### src/rtl/dds_pkg.sv
// dds_pkg: shared types and constants for the DDS LUT loader slice.
//   DDS_ADDR_W / DDS_DATA_W : default LUT address and sample widths
//   mode_t                  : load source (host stream or built-in generator)
//   state_t                 : loader FSM states
//   SYNC_STEP               : step value that realigns the DDS write address
package dds_pkg;

    localparam int          DDS_ADDR_W = 12;
    localparam int          DDS_DATA_W = 8;
    localparam logic [31:0] SYNC_STEP  = 32'h1;

    typedef enum logic [1:0] {
        MODE_HOST = 2'd0,
        MODE_SAW  = 2'd1,
        MODE_TRI  = 2'd2,
        MODE_SQR  = 2'd3
    } mode_t;

    typedef enum logic [1:0] {
        IDLE = 2'd0,
        SYNC = 2'd1,
        LOAD = 2'd2,
        DONE = 2'd3
    } state_t;

endpackage

### src/rtl/dds_wavegen.sv
// dds_wavegen: combinational waveform byte for the built-in generator modes.
//   mode   in  mode_t   selected generator (MODE_HOST yields 0, unused by the loader)
//   index  in  ADDR_W   LUT address being written
//   sample out DATA_W   signed two's-complement sample for that address
// Saw and triangle span the full code range; square sits at +/- full scale
// (symmetric, so 0x80 is never produced).
module dds_wavegen
    import dds_pkg::*;
#(
    parameter int ADDR_W = DDS_ADDR_W,
    parameter int DATA_W = DDS_DATA_W
) (
    input  mode_t             mode,
    input  logic [ADDR_W-1:0] index,
    output logic [DATA_W-1:0] sample
);

    localparam logic [DATA_W-1:0] SIGN_BIT = {1'b1, {(DATA_W-1){1'b0}}};
    localparam logic [DATA_W-1:0] POS_FS   = {1'b0, {(DATA_W-1){1'b1}}};
    localparam logic [DATA_W-1:0] NEG_FS   = {1'b1, {(DATA_W-2){1'b0}}, 1'b1};

    logic              upper_half;
    logic [DATA_W-2:0] saw_low;
    logic [DATA_W-1:0] tri_ramp;
    logic              unused_lsbs;

    assign upper_half  = index[ADDR_W-1];
    assign saw_low     = index[ADDR_W-2 -: DATA_W-1];
    assign tri_ramp    = index[ADDR_W-2 -: DATA_W];
    // Triangle slope uses address bits down to ADDR_W-DATA_W-1; the rest are don't-care.
    assign unused_lsbs = ^index[ADDR_W-DATA_W-2:0];

    always_comb begin
        // NOTE: every signal written in always_comb gets a default first so no latch is inferred.
        sample = '0;
        case (mode)
            MODE_SAW:  sample = {~upper_half, saw_low};
            // Offset-binary ramp flipped into two's complement by toggling the sign bit.
            MODE_TRI:  sample = (upper_half ? ~tri_ramp : tri_ramp) ^ SIGN_BIT;
            MODE_SQR:  sample = upper_half ? NEG_FS : POS_FS;
            MODE_HOST: sample = '0;
        endcase
    end

endmodule

### src/rtl/dds_lut_loader.sv
// dds_lut_loader: streams a full LUT image into the DDS config port.
//   clk, reset         system clock; asynchronous active-high reset
//   start, abort       one-cycle pulses: begin / cancel a load
//   mode               load source, sampled on start (see mode_t)
//   s_data/s_valid/s_ready  host byte stream (valid/ready)
//   step_in/step_out   user phase step in; step driven to the DDS
//   cfg/cfg_ce         LUT byte and write strobe to the DDS
//   busy, done         load in progress; one-cycle pulse with the last byte
//   lut_valid          a complete image has been written since reset/abort
// The DDS clears its write address whenever it sees a nonzero step with no
// write, so the one-cycle SYNC step aligns it to address 0 before LOAD,
// where step is held at 0 so the address only moves on cfg_ce.
module dds_lut_loader
    import dds_pkg::*;
#(
    parameter int ADDR_W = DDS_ADDR_W,
    parameter int DATA_W = DDS_DATA_W
) (
    input  logic              clk,
    input  logic              reset,
    input  logic              start,
    input  logic              abort,
    input  logic [1:0]        mode,
    input  logic [DATA_W-1:0] s_data,
    input  logic              s_valid,
    output logic              s_ready,
    input  logic [31:0]       step_in,
    output logic [31:0]       step_out,
    output logic [DATA_W-1:0] cfg,
    output logic              cfg_ce,
    output logic              busy,
    output logic              done,
    output logic              lut_valid
);

    localparam logic [ADDR_W-1:0] LAST_INDEX = '1;

    state_t            state, next_state;
    mode_t             mode_q;
    logic [ADDR_W-1:0] index;
    logic [DATA_W-1:0] gen_sample;
    logic [DATA_W-1:0] wr_data;
    logic              wr_en;
    logic              lut_valid_next;
    logic [31:0]       step_next;

    dds_wavegen #(
        .ADDR_W (ADDR_W),
        .DATA_W (DATA_W)
    ) u_wavegen (
        .mode   (mode_q),
        .index  (index),
        .sample (gen_sample)
    );

    assign wr_data = (mode_q == MODE_HOST) ? s_data : gen_sample;

    always_ff @(posedge clk or posedge reset) begin
        if (reset) begin
            // NOTE: sequential state uses non-blocking assignments so every flop samples pre-edge values.
            state <= IDLE;
        end else begin
            state <= next_state;
        end
    end

    always_comb begin
        next_state     = state;
        wr_en          = 1'b0;
        lut_valid_next = lut_valid;
        step_next      = '0;

        case (state)
            IDLE: begin
                // start outranks a same-cycle abort; abort means nothing here.
                if (start) begin
                    next_state     = SYNC;
                    lut_valid_next = 1'b0;
                end
            end
            SYNC: next_state = abort ? IDLE : LOAD;
            LOAD: begin
                if (abort) begin
                    next_state = IDLE;
                end else begin
                    // s_ready is registered, so it is the accept decision for this cycle.
                    wr_en = (mode_q == MODE_HOST) ? (s_valid && s_ready) : 1'b1;
                    if (wr_en && (index == LAST_INDEX)) begin
                        next_state     = DONE;
                        lut_valid_next = 1'b1;
                    end
                end
            end
            DONE:    next_state = IDLE;
            default: next_state = IDLE;
        endcase

        // Outputs are registered from the next state so they line up with it.
        case (next_state)
            SYNC:    step_next = SYNC_STEP;
            LOAD:    step_next = '0;
            default: step_next = lut_valid_next ? step_in : '0;
        endcase
    end

    always_ff @(posedge clk or posedge reset) begin
        if (reset) begin
            mode_q    <= MODE_HOST;
            index     <= '0;
            cfg       <= '0;
            cfg_ce    <= 1'b0;
            s_ready   <= 1'b0;
            busy      <= 1'b0;
            done      <= 1'b0;
            lut_valid <= 1'b0;
            step_out  <= '0;
        end else begin
            if (state == IDLE && start) begin
                mode_q <= mode_t'(mode);
                index  <= '0;
            end else if (wr_en) begin
                index <= index + ADDR_W'(1);
            end

            cfg_ce <= wr_en;
            if (wr_en) begin
                cfg <= wr_data;
            end

            // Drops on the edge that accepts the final byte, so exactly 2**ADDR_W beats are taken.
            s_ready   <= (next_state == LOAD) && (mode_q == MODE_HOST);
            busy      <= (next_state == SYNC) || (next_state == LOAD);
            done      <= (next_state == DONE);
            lut_valid <= lut_valid_next;
            step_out  <= step_next;
        end
    end

endmodule
### config.mk
export PLATFORM = asap7
export DESIGN_NAME = dds_lut_loader
export DESIGN_NICKNAME = d
export VERILOG_FILES = /design/src/rtl/dds_pkg.sv /design/src/rtl/dds_wavegen.sv /design/src/rtl/dds_lut_loader.sv
export SDC_FILE = /design/constraint.sdc
export NUM_CORES = 1
export LEC_CHECK = 0
export ABC_AREA = 1
export BUFFER_PORTS_ARGS = -buffer_cell BUFx2_ASAP7_75t_R
export CAP_MARGIN = 40
export CORE_ASPECT_RATIO = 1.75
export CORE_UTILIZATION = 54
export CORNER = BC
export CTS_CLUSTER_SIZE = 40
export DETAILED_ROUTE_END_ITERATION = 8
export PLACE_DENSITY_LB_ADDON = 0.2
export SYNTH_ARGS = -nofsm -noshare
export SYNTH_HDL_FRONTEND = slang
export SYNTH_SLANG_ARGS = --single-unit
### constraint.sdc
# times in ps, capacitances in fF
create_clock -name clk -period 235 [get_ports clk]
set_input_delay 47 -clock clk [delete_from_list [all_inputs] [get_ports clk]]
set_output_delay 47 -clock clk [all_outputs]
set_load 1 [all_outputs]
==> impl_metrics.csv, run 1 <==
group,metric,value,unit
routing,wl_m2,224,um
grt,gr-usage-all-layers,0.0851,
yosys,yosys_warnings,1,
yosys,synth-main-ff-cell,"DFFASRHQNx1",
setup_path,worst_path_dominant_cell_family,"simple AND/OR/NAND/NOR gates",
layout,post-route-cell-area,59.9,sq um
timing,timing.max_slew.rel_slack,0.753,
yosys,syn-cell-area,45.9,sq um
floorplan,std_cell_rows,44,
setup_path,critical_path.endpoint_type,"flop",
grt,grt_max_degree,42,
routing,ant_nets,0,
power_and_ir_drop,pwr_density_cell,15800,nW/um^2
yosys,async_reset_ff_frac,1.00,
floorplan,start_util,0.559,
yosys,post_synth.cell_area_avg,0.140,sq um
run_status,status,"complete, no violations",
clocking,worst_skew_pair.late_latency,46,ps
setup_path,critical_path_peak_fanout,32,
grt,first_global_vias,3188,
timing,fmax,4600,MHz
floorplan,placeableCoreArea,82.1,sq um
timing,timing.final.hold_violations,0,
setup_path,worstPathCellList,"NOR2x2, NAND2x2, NOR2x2, NAND2x1, OAI21x1, OAI21x1, BUFx6f, NOR2x1",
routing,drt_iter0_drc,53,
routing,m3_wirelength,439,um
timing,final.min_clock_period,217,ps
clocking,cts-buffers-inserted,9,
timing,final_critical_path_setup_slack,17.7,ps
layout,nNetsFinal,536,
yosys,post_synthesis_sequential_area_ratio,0.504,
routing,wl_per_cell,1.40,um
flow_run,maxCapViolations,0,
floorplan,die_height,14.2,um
clocking,cts_setup_buffers,0,
timing,finalClockSkew,3.12,ps
routing,detailroute.wirelength.m4,99,um
yosys,synthesis.instances,327,
clocking,cts-htree-levels,3,
layout,num_antenna_cells,0,
clocking,clk_root_buffer_cell,"BUFx4",
setup_path,critPathRequiredTime,275,ps
setup_path,cp_slowest_cell,"DFFASRHQNx1",
power_and_ir_drop,max-vdd-ir-drop,0.00386,V
clocking,cts_resized,0,
placed_design,dpl-instance-area,57.8,sq um
routing,routed_wl,814,um
setup_path,delay_of_the_slowest_cell_on_the_worst_path,60,ps
placed_design,globalplace.congestion,0.526,
placed_design,detailed_place_hpwl,661,um
yosys,synth-seq-cells,61,
setup_path,cp.arrival,257,ps
min_path,hold_class,"input port to async pin",
timing,finalCritPeriodShare,0.925,
layout,area_delta_synth_final,30.7,%
timing,fin_tns_setup,0,ps
clocking,clkSlewWorstSetupHoldPaths,16,ps
layout,drive_gt1_frac,0.300,
power_and_ir_drop,p_leak,28.0,nW
yosys,synth_top_cells_by_area,"DFFASRHQNx1 (50%), NAND2x1 (9.2%), NOR2x1 (8.2%)",
clocking,ctsHoldBuffers,0,
routing,routed_via_density,5.33,
yosys,share_of_the_synthesized_area_in_the_top_cell_type,0.504,
routing,dr_total_vias,3100,
timing,timing_worst_slew_pin_value,79.1,ps
yosys,post-synth-top-area-cell,"DFFASRHQNx1",
floorplan,die-width,8.97,um
timing,rsz_0062_raised_after_global_routing,"false",
yosys,synth.cells.most_frequent,"INVx1 (67), DFFASRHQNx1 (61), NAND2x1 (48)",
setup_path,cp.buffers_inverters,1,
placed_design,placement.setup.worst_slack,21.8,ps
clocking,tritoncts_clock_tree,"done",
routing,detail_route.drc_violations,0,
grt,grt_first_pass_wirelength,1340,um
placed_design,number_of_port_buffers,91,
floorplan,die_area,127,sq um
clocking,cts_num_sinks,61,
clocking,clk_path_buf_depth,2,
setup_path,timing.setup.critical_path_class,"flop to flop",
yosys,synth_most_common_cell,"INVx1",
floorplan,io_pins,92,
timing,slew_viol_final,0,
timing,final-setup-viol-count,0,
routing,first_pass_iters,4,
grt,grt_total_ovfl,0,
yosys,synth_unique_cells,26,
setup_path,worst_setup_path_start_kind,"flop",
==> report_power, final <==
group	leakage [nW]	switching (W)	total, W	internal (W)
registers	6.32	0.0000280	0.000327	0.000299
logic	19.9	0.000140	0.000259	0.000119
clock network	1.78	0.000140	0.000362	0.000222
total	28.0	0.000308	0.000948	0.000640
==> per-layer routing <==
metal | up-vias | track usage | part of all wire
M4 | 53 | 0.0526 | 0.12
M6 | 0 | 0 | 0
M5 | 0 | 0.0413 | 0.061
M7 | - | 0 | 0
M2 | 1620 | 0.134 | 0.28
M1 | 1250 | - | -
M3 | 177 | 0.188 | 0.54
==> registers in the layout, indices dropped and copies added, names as in the netlist <==
name and flops:
mode_q 2, cfg_ce 1, index 12, state 2, busy 1, step_out 32
s_ready 1, done 1, cfg 8, lut_valid 1
==> path summary, 6_finish.rpt <==
path / start / end / slack [ps] / depth (start not counted)
max: index[0] / step_out[17] / 18 / 8
min: reset / step_out[17] / 13 / 2
max reg2reg: index[0] / step_out[17] / 18 / 8
min reg2reg: cfg[7] / cfg[7] / 39 / 1
max in group asynchronous: reset / mode_q[1] / 157 / 3
min in group clk: s_data[3] / cfg[3] / 15 / 3
==> kinds of logic (layout without fill, tap and decap cells) <==
kind of cell,after synthesis,in the layout,share of synthesized area
flip-flops,61,61,0.504
AND/OR/NAND/NOR,121,121,0.241
AO/OA/AOI/OAI,55,55,0.132
other,1,61,0.000954
XOR/XNOR,9,9,0.0315
buffers and inverters,80,187,0.0903
==> layout by cell type (no fill, tap or decap), types with 10 or more instances in the layout <==
cell type,instances
NAND2x1,48
AO21x1,19
INVx1,66
DFFASRHQNx1,61
BUFx3,10
OAI21x1,13
AND3x1,12
NOR2x1,43
BUFx2,92
TIEHIx1,61
==> metrics by stage <==
stage	power (W)	util	hold slack, ps	cells
after floorplan	0.000524	-	36.9	387
after detailed placement	0.000594	0.704	38.4	566
after global placement	0.000590	0.704	38.1	566
final	0.000948	0.730	12.6	582
after CTS	0.000953	0.730	12.9	582
after global routing	0.000979	0.730	11.9	582
==> cell type report <==
type / instances / area (sq um)
Tap cell: 88 / 2.57
Timing Repair Buffer: 104 / 7.95
Clock buffer: 15 / 2.04
Clock inverter: 1 / 0.0875
Tie cell: 61 / 2.67
Sequential cell: 61 / 23.1
Fill cell: 453 / 22.2
Inverter: 67 / 2.95
Multi-Input combinational cell: 185 / 18.6
(Power assumes the default switching activity.)
==> inputs of run 2 (changes only) <==
--- a/config.mk
+++ b/config.mk
@@ -11,6 +11,7 @@
 export CORE_ASPECT_RATIO = 1.75
 export CORE_UTILIZATION = 54
 export CORNER = BC
+export CTS_BUF_LIST = BUFx16f_ASAP7_75t_R
 export CTS_CLUSTER_SIZE = 40
 export DETAILED_ROUTE_END_ITERATION = 8
 export PLACE_DENSITY_LB_ADDON = 0.2
==> impl_metrics.csv, run 2 (synthesis gave the netlist of run 1 again) <==
group,metric,value,unit
routing,wl_per_cell,1.42,um
grt,gr-usage-all-layers,0.0869,
min_path,hold_class,"input port to async pin",
floorplan,std_cell_rows,44,
clocking,cts-buffers-inserted,9,
layout,regArea,23.1,sq um
timing,timing_worst_slew_pin_value,72.9,ps
floorplan,io_pins,92,
clocking,cts_num_sinks,61,
timing,finalCritPeriodShare,0.926,
timing,timing.max_slew.rel_slack,0.772,
timing,finalClockSkew,3.70,ps
layout,area_delta_synth_final,33.2,%
grt,grt_total_ovfl,0,
setup_path,cp.buffers_inverters,1,
clocking,cts-htree-levels,3,
timing,fmax,4590,MHz
setup_path,worst_setup_path_start_kind,"flop",
power_and_ir_drop,power.share.switching,0.312,
power_and_ir_drop,p_leak,29.4,nW
clocking,clk_path_buf_depth,2,
timing,final_critical_path_setup_slack,17.3,ps
routing,drt_iter0_drc,47,
setup_path,delay_of_the_slowest_cell_on_the_worst_path,58,ps
power_and_ir_drop,internal-power,0.000777,W
timing,rsz_0062_raised_after_global_routing,"false",
power_and_ir_drop,max-vdd-ir-drop,0.00631,V
setup_path,reg2reg_depth,8,
setup_path,critical_path_peak_fanout,32,
clocking,tritoncts_clock_tree,"done",
routing,routed_via_density,5.35,
power_and_ir_drop,switching_power,0.000352,W
floorplan,die-width,8.97,um
routing,ant_nets,0,
layout,largest_register_ffs,32,
timing,fin_tns_setup,0,ps
timing,slew_viol_final,0,
placed_design,placement.setup.worst_slack,21.8,ps
layout,top_regs,"step_out x32, index x12, cfg x8",
clocking,cts_resized,0,
floorplan,placeableCoreArea,82.1,sq um
timing,final-setup-viol-count,0,
power_and_ir_drop,share_seq_of_total_power,0.292,
clocking,clk_root_buffer_cell,"BUFx16f",
setup_path,timing.setup.critical_path_class,"flop to flop",
clocking,clkSlewWorstSetupHoldPaths,8,ps
layout,drive_gt1_frac,0.298,
routing,detail_route.drc_violations,0,
clocking,cts_setup_buffers,0,
layout,nNetsFinal,536,
timing,timing.final.hold_violations,0,
setup_path,crit-reg2reg-launch,"index[0]",
clocking,worst_skew_pair.late_latency,37,ps
setup_path,cp.arrival,247,ps
floorplan,die_height,14.2,um
setup_path,worst_path_dominant_cell_family,"simple AND/OR/NAND/NOR gates",
setup_path,worstPathCellList,"NOR2x2, NAND2x2, NOR2x2, NAND2x1, OAI21x1, OAI21x1, BUFx6f, NOR2x1",
grt,grt_max_degree,42,
layout,num_antenna_cells,0,
setup_path,critPathRequiredTime,264,ps
run_status,status,"complete, no violations",
power_and_ir_drop,power_frac_clock,0.478,
setup_path,worstSetupStartpoint,"index[0]",
grt,grt_first_pass_wirelength,1350,um
flow_run,maxCapViolations,0,
timing,final.min_clock_period,218,ps
layout,most-common-layout-cells,"BUFx2 (91), INVx1 (67), DFFASRHQNx1 (61), TIEHIx1 (61), NAND2x1 (48)",
power_and_ir_drop,comb_power_share,0.230,
routing,first_pass_iters,3,
routing,routed_wl,829,um
placed_design,globalplace.congestion,0.526,
setup_path,cp_slowest_cell,"DFFASRHQNx1",
layout,fillerInstances,448,
layout,most_common_cell_after_layout_fill_and_taps_aside,"BUFx2",
floorplan,start_util,0.559,
setup_path,number_of_logic_stages_on_the_critical_path_including_buffering,8,
routing,dr_total_vias,3113,
setup_path,critical_path.endpoint_type,"flop",
layout,multi_input_comb_area,18.6,sq um
placed_design,number_of_port_buffers,91,
floorplan,die_area,127,sq um
grt,first_global_vias,3226,
power_and_ir_drop,pwr_density_cell,18500,nW/um^2
placed_design,detailed_place_hpwl,661,um
clocking,ctsHoldBuffers,0,
layout,largest-register,"step_out",
==> run 2: cell types whose count changed in the layout (fill, tap and decap cells not counted) <==
| cell | before | now |
|---|---|---|
| BUFx16f | 0 | 9 |
| INVx2 | 1 | 6 |
| BUFx4 | 9 | 0 |
| BUFx2 | 92 | 91 |
| INVx1 | 66 | 67 |
| BUFx12 | 3 | 0 |
| BUFx8 | 2 | 0 |
==> run 2: layout make-up <==
cell class / instances / area share
Clock buffer: 9 / 0.0472
Tie cell: 61 / 0.0437
Multi-Input combinational cell: 185 / 0.304
Sequential cell: 61 / 0.378
Clock inverter: 7 / 0.00692
Inverter: 67 / 0.0482
Timing Repair Buffer: 104 / 0.130
Tap cell: 88 / 0.0420
==> run 2: power groups by stage <==
stage / clock (W) / combinational [W] / sequential (W)
floorplan: 0 / 0.000194 / 0.000331
global placement: 0 / 0.000257 / 0.000333
detailed placement: 0 / 0.000260 / 0.000334
CTS: 0.000544 / 0.000261 / 0.000330
global route: 0.000555 / 0.000274 / 0.000332
finish: 0.000539 / 0.000260 / 0.000330
==> run 2: per-stage QoR <==
stage          power, W  instance area, sq um  utilization  hold WS (ps)  std cells
6_report        0.00113                  61.1        0.744          23.0        582
5_1_grt         0.00116                  61.1        0.744          23.6        582
4_1_cts         0.00113                  61.1        0.744          22.9        582
3_5_place_dp   0.000594                  57.8        0.704          38.4        566
3_3_place_gp   0.000590                  57.8        0.704          38.1        566
2_1_floorplan  0.000524                  48.5            -          36.9        387
==> run 2: path summary, 6_finish.rpt <==
path / to / slack (ps)
setup / recovery: step_out[17] / 17
hold / removal: step_out[17] / 23
setup reg to reg: step_out[17] / 17
hold reg to reg: cfg[7] / 39
max in group asynchronous: mode_q[1] / 145
min in group clk: step_out[0] / 24
==> run 2: metal layers <==
metal  vias to the layer above  global-route usage  wire (um)
M1                        1250                   -          -
M2                        1637               0.133        220
M3                         172               0.192        450
M4                          54              0.0506        102
M5                           0              0.0483         56
M6                           0                   0          0
M7                           -                   0          0
==> inputs of run 3 (changes only) <==
--- a/config.mk
+++ b/config.mk
@@ -9,7 +9,7 @@
 export BUFFER_PORTS_ARGS = -buffer_cell BUFx2_ASAP7_75t_R
 export CAP_MARGIN = 40
 export CORE_ASPECT_RATIO = 1.75
-export CORE_UTILIZATION = 54
+export CORE_UTILIZATION = 55
 export CORNER = BC
 export CTS_BUF_LIST = BUFx16f_ASAP7_75t_R
 export CTS_CLUSTER_SIZE = 40
@@ -17,4 +17,6 @@
 export PLACE_DENSITY_LB_ADDON = 0.2
 export SYNTH_ARGS = -nofsm -noshare
 export SYNTH_HDL_FRONTEND = slang
+export SYNTH_HIERARCHICAL = 1
+export SYNTH_MINIMUM_KEEP_SIZE = 0
 export SYNTH_SLANG_ARGS = --single-unit
==> impl_metrics.csv, run 3 <==
group,metric,value,unit
yosys,async_reset_ff_frac,1.00,
setup_path,critical_path.most_common_cell,"NOR2x2",
routing,dr_total_vias,3218,
routing,routed_wl,861,um
routing,first_pass_iters,2,
yosys,syn-cell-area,49.4,sq um
routing,detail_route.drc_violations,0,
timing,timing.max_slew.rel_slack,0.749,
timing,timing_worst_slew_pin_value,80.4,ps
timing,finalCritPeriodShare,0.924,
clocking,tritoncts_clock_tree,"done",
run_status,status,"complete, no violations",
clocking,worst_skew_pair.late_latency,37,ps
yosys,synth-seq-cells,61,
placed_design,globalplace.congestion,0.529,
setup_path,critical_path.endpoint_type,"flop",
yosys,post_synth_and_or_nand_nor_area_fraction,0.321,
floorplan,die_height,14.5,um
yosys,synth_compound_gate_area_share,0.0832,
setup_path,worst_setup_path_start_kind,"flop",
timing,rsz_0062_raised_after_global_routing,"false",
routing,wl_per_cell,1.40,um
power_and_ir_drop,p_leak,31.6,nW
setup_path,delay_of_the_slowest_cell_on_the_worst_path,55,ps
power_and_ir_drop,pwr_density_cell,18000,nW/um^2
power_and_ir_drop,max-vdd-ir-drop,0.00674,V
floorplan,io_pins,92,
routing,routed_via_density,5.22,
layout,num_antenna_cells,0,
yosys,synth_comb_area_leader,"simple AND/OR/NAND/NOR gates",
layout,drive_gt1_frac,0.330,
clocking,cts_num_sinks,61,
yosys,synth_top_cells_by_area,"DFFASRHQNx1 (47%), NAND2x1 (9.4%), NOR2x2 (7.1%)",
floorplan,die_area,133,sq um
yosys,post_synth.cell_area_avg,0.137,sq um
setup_path,cp_slowest_cell,"DFFASRHQNx1",
yosys,post_synthesis_sequential_area_ratio,0.468,
layout,area_delta_synth_final,30.2,%
setup_path,critical_path_peak_fanout,33,
layout,post-route-cell-area,64.3,sq um
clocking,cts_resized,0,
clocking,cts-buffers-inserted,9,
timing,fin_tns_setup,0,ps
setup_path,critPathRequiredTime,265,ps
setup_path,timing.setup.critical_path_class,"flop to flop",
grt,grt_total_ovfl,0,
yosys,post-synth-top-area-cell,"DFFASRHQNx1",
min_path,hold_class,"input port to async pin",
clocking,clk_root_buffer_cell,"BUFx16f",
layout,most_common_cell_after_layout_fill_and_taps_aside,"BUFx2",
flow_run,maxCapViolations,0,
clocking,clk_path_buf_depth,2,
yosys,synth-main-ff-cell,"DFFASRHQNx1",
setup_path,cp.buffers_inverters,1,
routing,ant_nets,0,
clocking,clkSlewWorstSetupHoldPaths,8,ps
yosys,synth.cells.most_frequent,"INVx1 (77), DFFASRHQNx1 (61), NAND2x1 (53)",
yosys,synth_most_common_cell,"INVx1",
layout,top_regs,"step_out x32, index x12, cfg x8",
floorplan,start_util,0.558,
grt,first_global_vias,3338,
floorplan,std_cell_rows,46,
setup_path,worst_path_dominant_cell_family,"simple AND/OR/NAND/NOR gates",
timing,finalClockSkew,3.32,ps
timing,hold-worst-slack,25.0,ps
placed_design,number_of_port_buffers,91,
grt,grt_max_degree,34,
grt,grt_first_pass_wirelength,1460,um
timing,timing.final.hold_violations,0,
floorplan,die-width,9.16,um
layout,largest_register_ffs,32,
layout,largest-register,"step_out",
setup_path,cp.arrival,247,ps
timing,slew_viol_final,0,
timing,fmax,4610,MHz
routing,drt_iter0_drc,50,
placed_design,dpl-instance-area,61.0,sq um
layout,nNetsFinal,567,
clocking,ctsHoldBuffers,0,
grt,gr-usage-all-layers,0.0862,
timing,final.min_clock_period,217,ps
placed_design,detailed_place_hpwl,698,um
clocking,cts_setup_buffers,0,
yosys,yosys.area_share.xor_xnor,0.0260,
yosys,synth_fa_ha_area_frac,0,
layout,most-common-layout-cells,"BUFx2 (91), INVx1 (76), DFFASRHQNx1 (61), TIEHIx1 (61), NAND2x1 (53)",
yosys,share_of_the_synthesized_area_in_the_top_cell_type,0.468,
setup_path,worstPathCellList,"NOR2x2, NAND2x1, NOR2x2, NAND2x2, OAI21x1, BUFx6f, NAND2x1, NOR2x2",
floorplan,placeableCoreArea,88.5,sq um
yosys,yosys_warnings,33,
timing,final-setup-viol-count,0,
yosys,synth_unique_cells,27,
clocking,cts-htree-levels,3,
yosys,synthesis.instances,361,
[run 3: final timing paths]
path,from,to,slack (ps),depth (start not counted)
worst min-delay path,reset,step_out[1],25,2
max in group asynchronous,reset,cfg[0],149,3
worst min register to register,index[3],index[3],44,1
min in group clk,step_in[31],step_out[31],27,3
worst max register to register,index[4],step_out[11],18,8
worst max-delay path,index[4],step_out[11],18,8
[run 3: worst register-to-register path: stages (launching register included)]
cell         delay [ps]
DFFASRHQNx1          55
NOR2x2               19
NAND2x1              18
NOR2x2               16
NAND2x2              15
OAI21x1              10
BUFx6f               21
NAND2x1              47
NOR2x2               11
[run 3: kinds of logic (layout without fill, tap and decap cells)]
family	count (synthesis)	in the layout
xor+xnor	8	8
compound gates	42	42
simple gates	157	157
flops	61	61
other cells	1	61
buf+inv	92	196
[run 3: area by class of cell]
cell class / count / area, sq um
inverters: 79 / 3.54
multi-input cells: 207 / 21.2
fillers: 500 / 24.2
clock inverters: 7 / 0.437
repair buffers: 101 / 7.74
tie cells: 61 / 2.67
flip-flops and latches: 61 / 23.1
clock buffers: 9 / 2.89
well taps: 92 / 2.68
[run 3: routing by layer]
metal	wire (um)	global-route usage
M7	0	0
M6	0	0
M5	62	0.0484
M4	84	0.0437
M3	482	0.194
M2	232	0.134
[run 3: per-stage QoR]
stage | power [W] | util | setup slack [ps] | std cells
final | 0.00116 | 0.727 | 17.9 | 617
after global routing | 0.00119 | 0.727 | 15.8 | 617
after global placement | 0.000619 | 0.689 | 37.6 | 601
after CTS | 0.00116 | 0.727 | 28.5 | 617
after detailed placement | 0.000622 | 0.689 | 33.9 | 601
after floorplan | 0.000557 | - | 46.8 | 421
[run 3: power breakdown]
group	internal (W)	total (W)	leakage, nW	switching, W
combinational	0.000137	0.000306	22.2	0.000169
clock	0.000357	0.000543	3.20	0.000186
sequential	0.000294	0.000311	6.21	0.0000171
total	0.000787	0.00116	31.6	0.000373
